<file path="config.mk">
export PLATFORM = asap7
export DESIGN_NAME = rs_param_station
export DESIGN_NICKNAME = d
export VERILOG_FILES = /design/src/rtl/rs_param_station.sv
export SDC_FILE = /design/constraint.sdc
export NUM_CORES = 2
export LEC_CHECK = 0
export BUFFER_PORTS_ARGS = -buffer_cell BUFx2_ASAP7_75t_R
export CAP_MARGIN = 25
export CORE_ASPECT_RATIO = 0.9
export CORE_MARGIN = 1
export CORE_UTILIZATION = 41
export CORNER = BC
export DETAILED_ROUTE_END_ITERATION = 8
export PLACE_DENSITY = 0.59
export SKIP_CTS_REPAIR_TIMING = 1
export SLEW_MARGIN = 20
export SYNTH_ARGS = -nofsm -noshare
export SYNTH_HDL_FRONTEND = slang
export SYNTH_SLANG_ARGS = --single-unit
</file>
<file path="constraint.sdc">
# times in ps, capacitances in fF
create_clock -name clk -period 490 [get_ports clk]
set_input_delay 98 -clock clk [delete_from_list [all_inputs] [get_ports clk]]
set_output_delay 98 -clock clk [all_outputs]
set_load 1 [all_outputs]
</file>
<file path="src/rtl/rs_param_station.sv">
// rs_param_station: reservation station with separately sized ALU and memory
// pools. Both pools snoop the result buses every cycle and each pool drives
// one registered issue port. The ALU pool issues the oldest ready entry; the
// memory pool issues only its oldest entry, once that entry is ready.

module rs_pool #(
    parameter int XLEN     = 32,
    parameter int OP_W     = 5,
    parameter int TAG_W    = 4,
    parameter int DEPTH    = 4,
    parameter int NUM_CDB  = 2,
    parameter int AUX_W    = 1,
    parameter bit IN_ORDER = 1'b0
) (
    input  logic                       clk_i,
    input  logic                       rst_i,
    input  logic                       stall_i,
    input  logic                       flush_i,
    input  logic                       alloc_i,
    input  logic [OP_W-1:0]            op_i,
    input  logic [TAG_W-1:0]           des_i,
    input  logic [XLEN-1:0]            v1_i,
    input  logic [XLEN-1:0]            v2_i,
    input  logic [TAG_W-1:0]           q1_i,
    input  logic [TAG_W-1:0]           q2_i,
    input  logic [AUX_W-1:0]           aux_i,
    input  logic [NUM_CDB-1:0]         cdb_valid_i,
    input  logic [NUM_CDB*TAG_W-1:0]   cdb_tag_i,
    input  logic [NUM_CDB*XLEN-1:0]    cdb_data_i,
    input  logic                       out_ready_i,
    output logic                       out_valid_o,
    output logic [OP_W-1:0]            out_op_o,
    output logic [XLEN-1:0]            out_v1_o,
    output logic [XLEN-1:0]            out_v2_o,
    output logic [TAG_W-1:0]           out_des_o,
    output logic [AUX_W-1:0]           out_aux_o,
    output logic [$clog2(DEPTH+1)-1:0] count_o,
    output logic                       full_o
);
    localparam int CW = $clog2(DEPTH + 1);
    localparam int IW = $clog2(DEPTH);

    // Entry storage; older_q[i][j] set means entry i was allocated before entry j.
    logic [DEPTH-1:0] vld_q, vld_d;
    logic [OP_W-1:0]  op_q  [DEPTH];
    logic [OP_W-1:0]  op_d  [DEPTH];
    logic [TAG_W-1:0] des_q [DEPTH];
    logic [TAG_W-1:0] des_d [DEPTH];
    logic [XLEN-1:0]  v1_q  [DEPTH];
    logic [XLEN-1:0]  v1_d  [DEPTH];
    logic [XLEN-1:0]  v2_q  [DEPTH];
    logic [XLEN-1:0]  v2_d  [DEPTH];
    logic [TAG_W-1:0] q1_q  [DEPTH];
    logic [TAG_W-1:0] q1_d  [DEPTH];
    logic [TAG_W-1:0] q2_q  [DEPTH];
    logic [TAG_W-1:0] q2_d  [DEPTH];
    logic [AUX_W-1:0] aux_q [DEPTH];
    logic [AUX_W-1:0] aux_d [DEPTH];
    logic [DEPTH-1:0] older_q [DEPTH];
    logic [DEPTH-1:0] older_d [DEPTH];
    logic [CW-1:0]    cnt_q, cnt_d;

    // Issue register.
    logic             ov_q, ov_d;
    logic [OP_W-1:0]  oop_q, oop_d;
    logic [XLEN-1:0]  ov1_q, ov1_d, ov2_q, ov2_d;
    logic [TAG_W-1:0] odes_q, odes_d;
    logic [AUX_W-1:0] oaux_q, oaux_d;

    logic             sel_found_s, load_s, take_s;
    logic [IW-1:0]    sel_idx_s, free_idx_s;
    logic [DEPTH-1:0] rdy_s, cand_s;

    // Result-bus snoop: the lowest-numbered bus carrying a nonzero matching tag wins.
    function automatic logic [XLEN:0] cdb_lookup(
        input logic [TAG_W-1:0]         tag,
        input logic [NUM_CDB-1:0]       vld,
        input logic [NUM_CDB*TAG_W-1:0] tags,
        input logic [NUM_CDB*XLEN-1:0]  data
    );
        logic [XLEN:0] res;
        res = {(XLEN+1){1'b0}};
        for (int b = NUM_CDB - 1; b >= 0; b--) begin
            if (vld[b] && (tag != {TAG_W{1'b0}}) && (tags[b*TAG_W +: TAG_W] == tag)) begin
                res = {1'b1, data[b*XLEN +: XLEN]};
            end
        end
        return res;
    endfunction

    // Pick the issue candidate and the lowest free slot from registered state.
    always_comb begin
        logic blk;
        blk         = 1'b0;
        sel_found_s = 1'b0;
        sel_idx_s   = {IW{1'b0}};
        free_idx_s  = {IW{1'b0}};
        for (int i = 0; i < DEPTH; i++) begin
            rdy_s[i] = vld_q[i] && (q1_q[i] == {TAG_W{1'b0}}) && (q2_q[i] == {TAG_W{1'b0}});
        end
        // In-order pool only looks at the oldest entry; the other looks at the oldest ready one.
        cand_s = IN_ORDER ? vld_q : rdy_s;
        for (int i = DEPTH - 1; i >= 0; i--) begin
            if (!vld_q[i]) begin
                free_idx_s = IW'(i);
            end else begin
                free_idx_s = free_idx_s;
            end
        end
        for (int i = 0; i < DEPTH; i++) begin
            blk = 1'b0;
            for (int j = 0; j < DEPTH; j++) begin
                blk = blk | (cand_s[j] & older_q[j][i] & (i != j));
            end
            if (cand_s[i] && rdy_s[i] && !blk && !sel_found_s) begin
                sel_found_s = 1'b1;
                sel_idx_s   = IW'(i);
            end else begin
                sel_found_s = sel_found_s;
            end
        end
        load_s = (!ov_q || out_ready_i) && !stall_i;
        take_s = load_s && sel_found_s;
    end

    // Entry next state: wakeup, free on issue, allocation with same-cycle forwarding.
    always_comb begin
        logic [XLEN:0] w1, w2, a1, a2;
        logic [DEPTH-1:0] new_bit;
        a1      = cdb_lookup(q1_i, cdb_valid_i, cdb_tag_i, cdb_data_i);
        a2      = cdb_lookup(q2_i, cdb_valid_i, cdb_tag_i, cdb_data_i);
        w1      = {(XLEN+1){1'b0}};
        w2      = {(XLEN+1){1'b0}};
        new_bit = alloc_i ? ({{(DEPTH-1){1'b0}}, 1'b1} << free_idx_s) : {DEPTH{1'b0}};
        for (int i = 0; i < DEPTH; i++) begin
            w1 = cdb_lookup(q1_q[i], cdb_valid_i, cdb_tag_i, cdb_data_i);
            w2 = cdb_lookup(q2_q[i], cdb_valid_i, cdb_tag_i, cdb_data_i);
            if (alloc_i && (free_idx_s == IW'(i))) begin
                vld_d[i]   = 1'b1;
                op_d[i]    = op_i;
                des_d[i]   = des_i;
                aux_d[i]   = aux_i;
                v1_d[i]    = a1[XLEN] ? a1[XLEN-1:0] : v1_i;
                v2_d[i]    = a2[XLEN] ? a2[XLEN-1:0] : v2_i;
                q1_d[i]    = a1[XLEN] ? {TAG_W{1'b0}} : q1_i;
                q2_d[i]    = a2[XLEN] ? {TAG_W{1'b0}} : q2_i;
                older_d[i] = {DEPTH{1'b0}};
            end else begin
                vld_d[i]   = vld_q[i] && !(take_s && (sel_idx_s == IW'(i)));
                op_d[i]    = op_q[i];
                des_d[i]   = des_q[i];
                aux_d[i]   = aux_q[i];
                v1_d[i]    = w1[XLEN] ? w1[XLEN-1:0] : v1_q[i];
                v2_d[i]    = w2[XLEN] ? w2[XLEN-1:0] : v2_q[i];
                q1_d[i]    = w1[XLEN] ? {TAG_W{1'b0}} : q1_q[i];
                q2_d[i]    = w2[XLEN] ? {TAG_W{1'b0}} : q2_q[i];
                older_d[i] = older_q[i] | new_bit;
            end
        end
        cnt_d = cnt_q + CW'(alloc_i) - CW'(take_s);
    end

    // Issue register next state: load the selected entry, drain to NOP, or hold.
    always_comb begin
        if (take_s) begin
            ov_d   = 1'b1;
            oop_d  = op_q[sel_idx_s];
            ov1_d  = v1_q[sel_idx_s];
            ov2_d  = v2_q[sel_idx_s];
            odes_d = des_q[sel_idx_s];
            oaux_d = aux_q[sel_idx_s];
        end else if (load_s) begin
            ov_d   = 1'b0;
            oop_d  = {OP_W{1'b1}};
            ov1_d  = {XLEN{1'b0}};
            ov2_d  = {XLEN{1'b0}};
            odes_d = {TAG_W{1'b0}};
            oaux_d = {AUX_W{1'b0}};
        end else begin
            ov_d   = ov_q;
            oop_d  = oop_q;
            ov1_d  = ov1_q;
            ov2_d  = ov2_q;
            odes_d = odes_q;
            oaux_d = oaux_q;
        end
    end

    // Control state update; reset and flush both empty the pool.
    always_ff @(posedge clk_i) begin
        if (!rst_i || flush_i) begin
            vld_q  <= {DEPTH{1'b0}};
            cnt_q  <= {CW{1'b0}};
            ov_q   <= 1'b0;
            oop_q  <= {OP_W{1'b1}};
            ov1_q  <= {XLEN{1'b0}};
            ov2_q  <= {XLEN{1'b0}};
            odes_q <= {TAG_W{1'b0}};
            oaux_q <= {AUX_W{1'b0}};
        end else begin
            vld_q  <= vld_d;
            cnt_q  <= cnt_d;
            ov_q   <= ov_d;
            oop_q  <= oop_d;
            ov1_q  <= ov1_d;
            ov2_q  <= ov2_d;
            odes_q <= odes_d;
            oaux_q <= oaux_d;
        end
    end

    // Entry payload update; contents are meaningless while the valid bit is clear.
    always_ff @(posedge clk_i) begin
        op_q    <= op_d;
        des_q   <= des_d;
        v1_q    <= v1_d;
        v2_q    <= v2_d;
        q1_q    <= q1_d;
        q2_q    <= q2_d;
        aux_q   <= aux_d;
        older_q <= older_d;
    end

    assign out_valid_o = ov_q;
    assign out_op_o    = oop_q;
    assign out_v1_o    = ov1_q;
    assign out_v2_o    = ov2_q;
    assign out_des_o   = odes_q;
    assign out_aux_o   = oaux_q;
    assign count_o     = cnt_q;
    assign full_o      = (cnt_q == CW'(DEPTH));
endmodule

module rs_param_station #(
    parameter int XLEN      = 32,
    parameter int OP_W      = 5,
    parameter int TAG_W     = 4,
    parameter int ALU_DEPTH = 4,
    parameter int MEM_DEPTH = 4,
    parameter int NUM_CDB   = 2
) (
    input  logic                           clk,
    input  logic                           rst,
    input  logic                           stall,
    input  logic                           flush,
    input  logic                           in_valid,
    output logic                           in_ready,
    input  logic [OP_W-1:0]                in_op,
    input  logic [TAG_W-1:0]               in_des,
    input  logic [XLEN-1:0]                in_v1,
    input  logic [XLEN-1:0]                in_v2,
    input  logic [TAG_W-1:0]               in_q1,
    input  logic [TAG_W-1:0]               in_q2,
    input  logic [XLEN-1:0]                in_imm,
    input  logic                           in_br,
    input  logic [NUM_CDB-1:0]             cdb_valid,
    input  logic [NUM_CDB*TAG_W-1:0]       cdb_tag,
    input  logic [NUM_CDB*XLEN-1:0]        cdb_data,
    output logic                           alu_valid,
    input  logic                           alu_ready,
    output logic [OP_W-1:0]                alu_op,
    output logic [XLEN-1:0]                alu_v1,
    output logic [XLEN-1:0]                alu_v2,
    output logic [TAG_W-1:0]               alu_des,
    output logic                           alu_br,
    output logic                           mem_valid,
    input  logic                           mem_ready,
    output logic [OP_W-1:0]                mem_op,
    output logic [XLEN-1:0]                mem_v1,
    output logic [XLEN-1:0]                mem_v2,
    output logic [XLEN-1:0]                mem_imm,
    output logic [TAG_W-1:0]               mem_des,
    output logic [$clog2(ALU_DEPTH+1)-1:0] alu_count,
    output logic [$clog2(MEM_DEPTH+1)-1:0] mem_count
);
    // LB..SW opcode window selects the memory pool.
    localparam logic [OP_W-1:0] OP_LB = OP_W'(5'h12);
    localparam logic [OP_W-1:0] OP_SW = OP_W'(5'h19);

    logic is_mem_s, alu_full_s, mem_full_s, alu_alloc_s, mem_alloc_s;

    // Classify the dispatched opcode and grant it if its pool has room.
    always_comb begin
        is_mem_s = (in_op >= OP_LB) && (in_op <= OP_SW);
        if (stall || flush) begin
            in_ready = 1'b0;
        end else if (is_mem_s) begin
            in_ready = !mem_full_s;
        end else begin
            in_ready = !alu_full_s;
        end
        alu_alloc_s = in_valid && in_ready && !is_mem_s;
        mem_alloc_s = in_valid && in_ready && is_mem_s;
    end

    rs_pool #(
        .XLEN(XLEN), .OP_W(OP_W), .TAG_W(TAG_W), .DEPTH(ALU_DEPTH),
        .NUM_CDB(NUM_CDB), .AUX_W(1), .IN_ORDER(1'b0)
    ) u_alu_pool (
        .clk_i(clk), .rst_i(rst), .stall_i(stall), .flush_i(flush),
        .alloc_i(alu_alloc_s), .op_i(in_op), .des_i(in_des),
        .v1_i(in_v1), .v2_i(in_v2), .q1_i(in_q1), .q2_i(in_q2), .aux_i(in_br),
        .cdb_valid_i(cdb_valid), .cdb_tag_i(cdb_tag), .cdb_data_i(cdb_data),
        .out_ready_i(alu_ready), .out_valid_o(alu_valid), .out_op_o(alu_op),
        .out_v1_o(alu_v1), .out_v2_o(alu_v2), .out_des_o(alu_des), .out_aux_o(alu_br),
        .count_o(alu_count), .full_o(alu_full_s)
    );

    rs_pool #(
        .XLEN(XLEN), .OP_W(OP_W), .TAG_W(TAG_W), .DEPTH(MEM_DEPTH),
        .NUM_CDB(NUM_CDB), .AUX_W(XLEN), .IN_ORDER(1'b1)
    ) u_mem_pool (
        .clk_i(clk), .rst_i(rst), .stall_i(stall), .flush_i(flush),
        .alloc_i(mem_alloc_s), .op_i(in_op), .des_i(in_des),
        .v1_i(in_v1), .v2_i(in_v2), .q1_i(in_q1), .q2_i(in_q2), .aux_i(in_imm),
        .cdb_valid_i(cdb_valid), .cdb_tag_i(cdb_tag), .cdb_data_i(cdb_data),
        .out_ready_i(mem_ready), .out_valid_o(mem_valid), .out_op_o(mem_op),
        .out_v1_o(mem_v1), .out_v2_o(mem_v2), .out_des_o(mem_des), .out_aux_o(mem_imm),
        .count_o(mem_count), .full_o(mem_full_s)
    );
endmodule

</file>
Word-level counts from Yosys, hierarchy flattened --
Cells that the tools add are included.
Storage, ports and cells: input port bits 195, register bits after elaboration 1007
Operators by class: muxes and demuxes 188, add/sub/neg operators 4, shift operators 2, equal/unequal tests 50, reduce and logical (&&, ||, !) cells 227, magnitude comparators 4, bitwise operators 50
Operator list (count):
- two-way mux 32 bit | 51
- two-way mux 33 bit | 36
- binary-select mux 32 bit (select 2 bit) | 5
- two-way mux 4 bit | 44
- equality test 4 bit | 36
- logical AND 1 bit | 138
- nonzero test 4 bit | 18
- logical NOT 4 bit | 16
- two-way mux 5 bit | 8
- nonzero test 2 bit | 18
- bitwise OR 4 bit | 8
- logical NOT 1 bit | 29
- two-way mux 1 bit | 27
- bitwise AND 1 bit | 24
- two-way mux 2 bit | 12
- binary-select mux 5 bit (select 2 bit) | 2
- binary-select mux 4 bit (select 2 bit) | 2
- equality test 2 bit, second input constant | 8
- bitwise OR 1 bit | 16
- equality test 2 x 1 -> 1 bit, second input constant | 4
- logical NOT 2 bit | 4
- << shifter 1 x 2 -> 4 bit, first input constant | 2
- adder 3 x 1 -> 3 bit | 2
- equality test 3 bit, second input constant | 2
- 7 further kinds | 13

Depth between registers and ports, before layout --
depth after elaboration 23, depth in mapped cells 13, gate-level depth less buffers 11

Hierarchy --
From an unflattened synthesis, not the netlist that was laid out.
Second synthesis, totals: cells, all modules 7012, area, all modules 893.608 µm²
By module, submodules not included:
- rs_pool at u_mem_pool | cells an instance 3945, times used 1, area an instance 504.774 µm²
- rs_pool at u_alu_pool | cells an instance 3054, times used 1, area an instance 387.638 µm²
- rs_param_station | cells an instance 13, times used 1, area an instance 1.196 µm²

Worst setup path after synthesis --
Ideal clock, no wire load.
kind register -> register, start point register u_alu_pool.q2_q[7] (netlist name), end point register u_alu_pool.cnt_q[2] (netlist: u_alu_pool.count_o[2]), slack 145.6 ps, library setup time 15.0 ps, data arrival time 329.4 ps, stages on the path, launching flop included 13, cells stage by stage DFFHQNx1 > AND4x1 > AND5x1 > OR5x1 > AND2x2 > AO21x1 > BUFx2 > XNOR2x2 > AND4x1 > FAx1 > XNOR2x2 > XNOR2x2 > AND2x2
Between the ends: longest elaborated chain between the ends 19, elaborated cells on any way between the ends 29, classes of those cells 1 x add/sub; 4 x mux; 8 x bitwise; 16 x reduce/logical
Ends and longest elaborated chain:
- start: declaration | line 55 | logic [TAG_W-1:0] q2_q [DEPTH];
- start signal: assignment | line 219 | q2_q <= q2_d;
- logical NOT 4 bit * | line 99 | rdy_s[i] = vld_q[i] && (q1_q[i] == {TAG_W{1'b0}}) && (q2_q[i] == {TAG_W{1'b0}});
- logical AND 1 bit * | line 99
- bitwise AND 1 bit | line 113 | blk = blk | (cand_s[j] & older_q[j][i] & (i != j));
- bitwise OR 1 bit (2 in a row) | line 113
- logical NOT 1 bit | line 115 | if (cand_s[i] && rdy_s[i] && !blk && !sel_found_s) begin
- logical AND 1 bit | line 115
- two-way mux 1 bit | line 115
- logical NOT 1 bit | line 115
- [2 not listed]
- logical NOT 1 bit | line 115
- logical AND 1 bit | line 115
- two-way mux 1 bit | line 115
- logical NOT 1 bit | line 115
- logical AND 1 bit | line 115
- two-way mux 1 bit * | line 115
- logical AND 1 bit * | line 123 | take_s = load_s && sel_found_s;
- subtractor 3 x 1 -> 3 bit * | line 160 | cnt_d = cnt_q + CW'(alloc_i) - CW'(take_s);
- end signal: assignment | line 193 | cnt_q <= {CW{1'b0}};
- end signal: assignment | line 202 | cnt_q <= cnt_d;
- end: declaration | line 61 | logic [CW-1:0] cnt_q, cnt_d;
Every way passes the cells marked *; elsewhere a longest branch is shown, timed or not. A chain may end at the register's enable or synchronous reset.

Worst setup path after layout --
start point register u_mem_pool.vld_q[0] (netlist: u_mem_pool.cand_s[0]), end point register u_mem_pool.ov2_q[10] (netlist: u_mem_pool.out_v2_o[10])
Between the ends: longest elaborated chain between the ends 19, elaborated cells on any way between the ends 39, classes of those cells 11 x mux; 10 x bitwise; 18 x reduce/logical
Ends and longest elaborated chain:
- start: declaration | line 44 | logic [DEPTH-1:0] vld_q, vld_d;
- start signal: assignment | line 192 | vld_q <= {DEPTH{1'b0}};
- start signal: assignment | line 201 | vld_q <= vld_d;
- logical AND 1 bit (2 in a row) | line 99
- logical AND 1 bit (2 in a row) | line 115
- two-way mux 1 bit | line 115
- logical NOT 1 bit | line 115
- logical AND 1 bit | line 115
- two-way mux 1 bit | line 115
- logical NOT 1 bit | line 115
- logical AND 1 bit | line 115
- two-way mux 1 bit | line 115
- logical NOT 1 bit | line 115
- logical AND 1 bit | line 115
- two-way mux 2 bit | line 115
- NOT 2 -> 3 bit (implied by the code) | line 169 | ov2_d = v2_q[sel_idx_s];
- binary-select mux 32 bit (select 2 bit) | line 169
- two-way mux 32 bit (implied by the code) (2 in a row) | line 169
- two-way mux 32 bit | line 165 | if (take_s) begin
- end signal: assignment | line 197 | ov2_q <= {XLEN{1'b0}};
- end signal: assignment | line 206 | ov2_q <= ov2_d;
- end: declaration | line 66 | logic [XLEN-1:0] ov1_q, ov1_d, ov2_q, ov2_d;
Several ways; a longest one is shown, not always the timed one. The select of a mux whose other input is x is not followed.

==> metrics.csv <==
metric;value;unit
outcome;finished clean;
routed_wl;27060;µm
r2r-end;u_mem_pool.out_v2_o[10];
die_y;44.09;µm
crit_buf_inv;2;
grt_overflow;0;
synth_common_cells;1324 x AO21x1, 999 x DFFHQNx1, 668 x INVx1, 644 x BUFx2, 572 x AND2x2;
ys_ff_latch;999;
root_buffer;BUFx16f;
hpwl;16890;µm
hold_violations;0;
gp_congestion;0.5945;
io_pins;383;
r2r_start;u_mem_pool.cand_s[0];
synthCells;6496;
nets;6623;
max_stage_delay;83;ps
dr.first_iter.drc_count;1732;
period_needed;411.8;ps
yosysMostFrequentCell;AO21x1;
leakage;0.5564;µW
pre_cts_ws;74.76;ps
synth_area_leader_cell;DFFHQNx1;
p_per_area;13570;nW/µm²
wl_per_cell;3.945;µm
fmax;2.428;GHz
grt_pass1_wl;37300;µm
synth_top_area_share;36.09;%
final_max_slew_viol_count;0;
drt-vias-per-instance;9.488;
synth_cell_types;41;
layoutNonFillerInstCount;6859;
cp.required;551;ps
clk_pin_slew_worst_paths;21;ps
fin_crit_sh;84.05;%
ys_warn_count;1;
relSlewSlack;21.98;%
crit_cells;8;
core;1955;µm²
dp_cells;6757;
fp.dieW;48.77;µm
finalSetupViolations;0;
drt_drc_violations_left;0;
crit_type;flop to flop;
path_max_fanout;27;
holdPathEnd;u_mem_pool.aux_q[3];
nFillCells;9705;
yosysSeqAreaShare;36.09;%
slowest_stage;OAI21x1;
clock-sinks;999;
grt_max_degree;106;
synth.avg_cell_area;0.1243;µm²
worstSetupEndpointType;flop;
ir_worst_vdd;5.387;mV
diodes;0;
crit_chain;INVx1 -> AND5x1 -> OR4x1 -> OAI21x1 -> BUFx6f -> AO221x1 -> AO21x1 -> AOI21x1;
std_cell_rows;155;
routedLengthm2;9703;µm
worst-endpoint-arrival;473;ps
grt_pass1_vias;55030;
start_kind;flop;
port-buffer-count;382;
drt-pass1-iter-count;5;
vias;65080;
die-area;2150;µm²
async_flop_share;0;%
wl_m3;12510;µm
drive_gt1_share;31.42;%
min_path_type;primary input to flop;
ys.flop_type;DFFHQNx1;
syn-cell-area;807.1;µm²
crit_path_start;u_mem_pool.cand_s[0];
r2r_cells;8;
cts_tree;built;
wl_m4;4121;µm
yosys-top-cells-area;DFFHQNx1 36%, AO21x1 14%, AND2x2 6.2%, BUFx2 5.8%, OA222x2 5.1%;
finalClockSkew;13.98;ps
synth_nets;6693;
tns;0;ps
worst_pin_slew;249.7;ps
worstHoldStart;in_imm[3];
cts_made_buffers;54;
start_util;41.29;%
syn2layout_area_growth;4.949;%
drtAntennaViolNets;0;
setup_ws;78.16;ps
ff2ff_setup_slack;78;ps
holdPathStages;2;
insertion_delay;83;ps
max-clock-path-buffers;3;
critPathTopFamily;compound AO/OA/AOI/OAI gates;
htree_levels;2;
grtUsageTotal;14.36;%
cap_violations;0;
rsz0062_at_grt;no;
[per-layer routing]
layer	global-route usage (%)	vias up	part of all wire, %
M2	33.08	36180	36
M1	-	22680	-
M3	28.22	5553	46
M4	6.537	638	15
M7	0	-	0
M6	0	0	0.074
M5	2.429	22	2.6
[flip-flops by register name, indices dropped and copies added (netlist names), 5 cells and up]
name,cells
u_alu_pool.op_q,20
u_alu_pool.v1_q,128
u_alu_pool.older_q,12
u_mem_pool.older_q,12
u_alu_pool.q1_q,16
u_mem_pool.v1_q,128
u_alu_pool.des_q,16
u_mem_pool.out_v2_o,32
u_mem_pool.op_q,20
u_mem_pool.out_aux_o,32
u_alu_pool.v2_q,128
u_mem_pool.des_q,16
u_mem_pool.q2_q,16
u_alu_pool.q2_q,16
u_alu_pool.out_v1_o,32
u_mem_pool.out_op_o,5
u_alu_pool.out_op_o,5
u_mem_pool.q1_q,16
u_mem_pool.aux_q,128
u_alu_pool.out_v2_o,32
u_mem_pool.v2_q,128
u_mem_pool.out_v1_o,32
[stage by stage]
stage | power, µW | utilization [%] | area [µm²] | hold WS (ps)
finish | 11490 | 43.33 | 847.1 | 32.37
CTS | 11460 | 43.32 | 846.8 | 18.88
global placement | 8429 | 41.64 | 813.9 | 33.37
global route | 11720 | 43.33 | 847.1 | 26.44
floorplan | 8129 | - | 807.1 | 32.41
detailed placement | 8455 | 41.66 | 814.3 | 33.43
[worst max-delay path by stage]
stage	end	slack, ps
3_3_place_gp	u_alu_pool.v2_q[47]	75
6_report	u_mem_pool.out_v2_o[10]	78
5_1_grt	u_mem_pool.out_v1_o[26]	75
4_1_cts	u_mem_pool.out_v1_o[14]	91
3_5_place_dp	u_alu_pool.v2_q[46]	75
2_1_floorplan	u_alu_pool.count_o[2]	146
[cell usage in the layout (no fill, tap or decap), types with 29 or more instances in the layout]
master,Yosys,routed
OA211x2,137,137
DFFHQNx1,999,999
AOI21x1,152,152
AOI211x1,40,40
AO221x1,178,178
AND2x4,30,30
NAND2x1,351,347
BUFx24,0,58
OA222x2,237,237
XNOR2x2,74,74
BUFx2,644,386
BUFx6f,4,60
AND4x1,34,32
AND2x2,572,572
OAI21x1,31,31
OR2x2,29,29
AO21x2,33,34
OR3x1,65,64
INVx1,668,668
AO222x2,160,160
AO21x1,1324,1323
XOR2x2,36,36
OA21x2,34,34
AND3x1,321,318
NOR2x1,223,222
BUFx3,34,122
[area by class of cell]
type / instances / area [µm²] / area share (%)
clock inverter: 19 / 2.522 / 0.2978
sequential: 999 / 291.3 / 34.39
tap: 388 / 11.31 / 1.336
inverter: 668 / 29.22 / 3.449
multi-input combinational: 4136 / 434.8 / 51.33
timing repair buffer: 567 / 48.00 / 5.666
clock buffer: 82 / 29.95 / 3.535
[worst reg2reg max path, delay by kind of cell (launching register included)]
| family | cells | stage delay (ps) |
|---|---|---|
| AOI/OAI and AO/OA | 4 | 154 |
| and+or+nand+nor | 2 | 86 |
| DFF | 1 | 57 |
| buffers and inverters | 2 | 93 |
[cell families after synthesis]
| kind of cell | after synthesis | synth area share (%) |
|---|---|---|
| and+or+nand+nor | 1688 | 18.87 |
| adders and majority gates | 2 | 0.05058 |
| buffers and inverters | 1361 | 10.13 |
| DFF | 999 | 36.09 |
| xor gates and xnor gates | 110 | 2.186 |
| AOI/OAI and AO/OA | 2336 | 32.68 |
[where the power goes]
group | switching [µW] | total (µW) | internal [µW]
Clock | 1230 | 3090 | 1860
Combinational | 1320 | 3570 | 2250
Sequential | 465 | 4830 | 4370
Note: power is estimated with default switching activity, not from simulation.
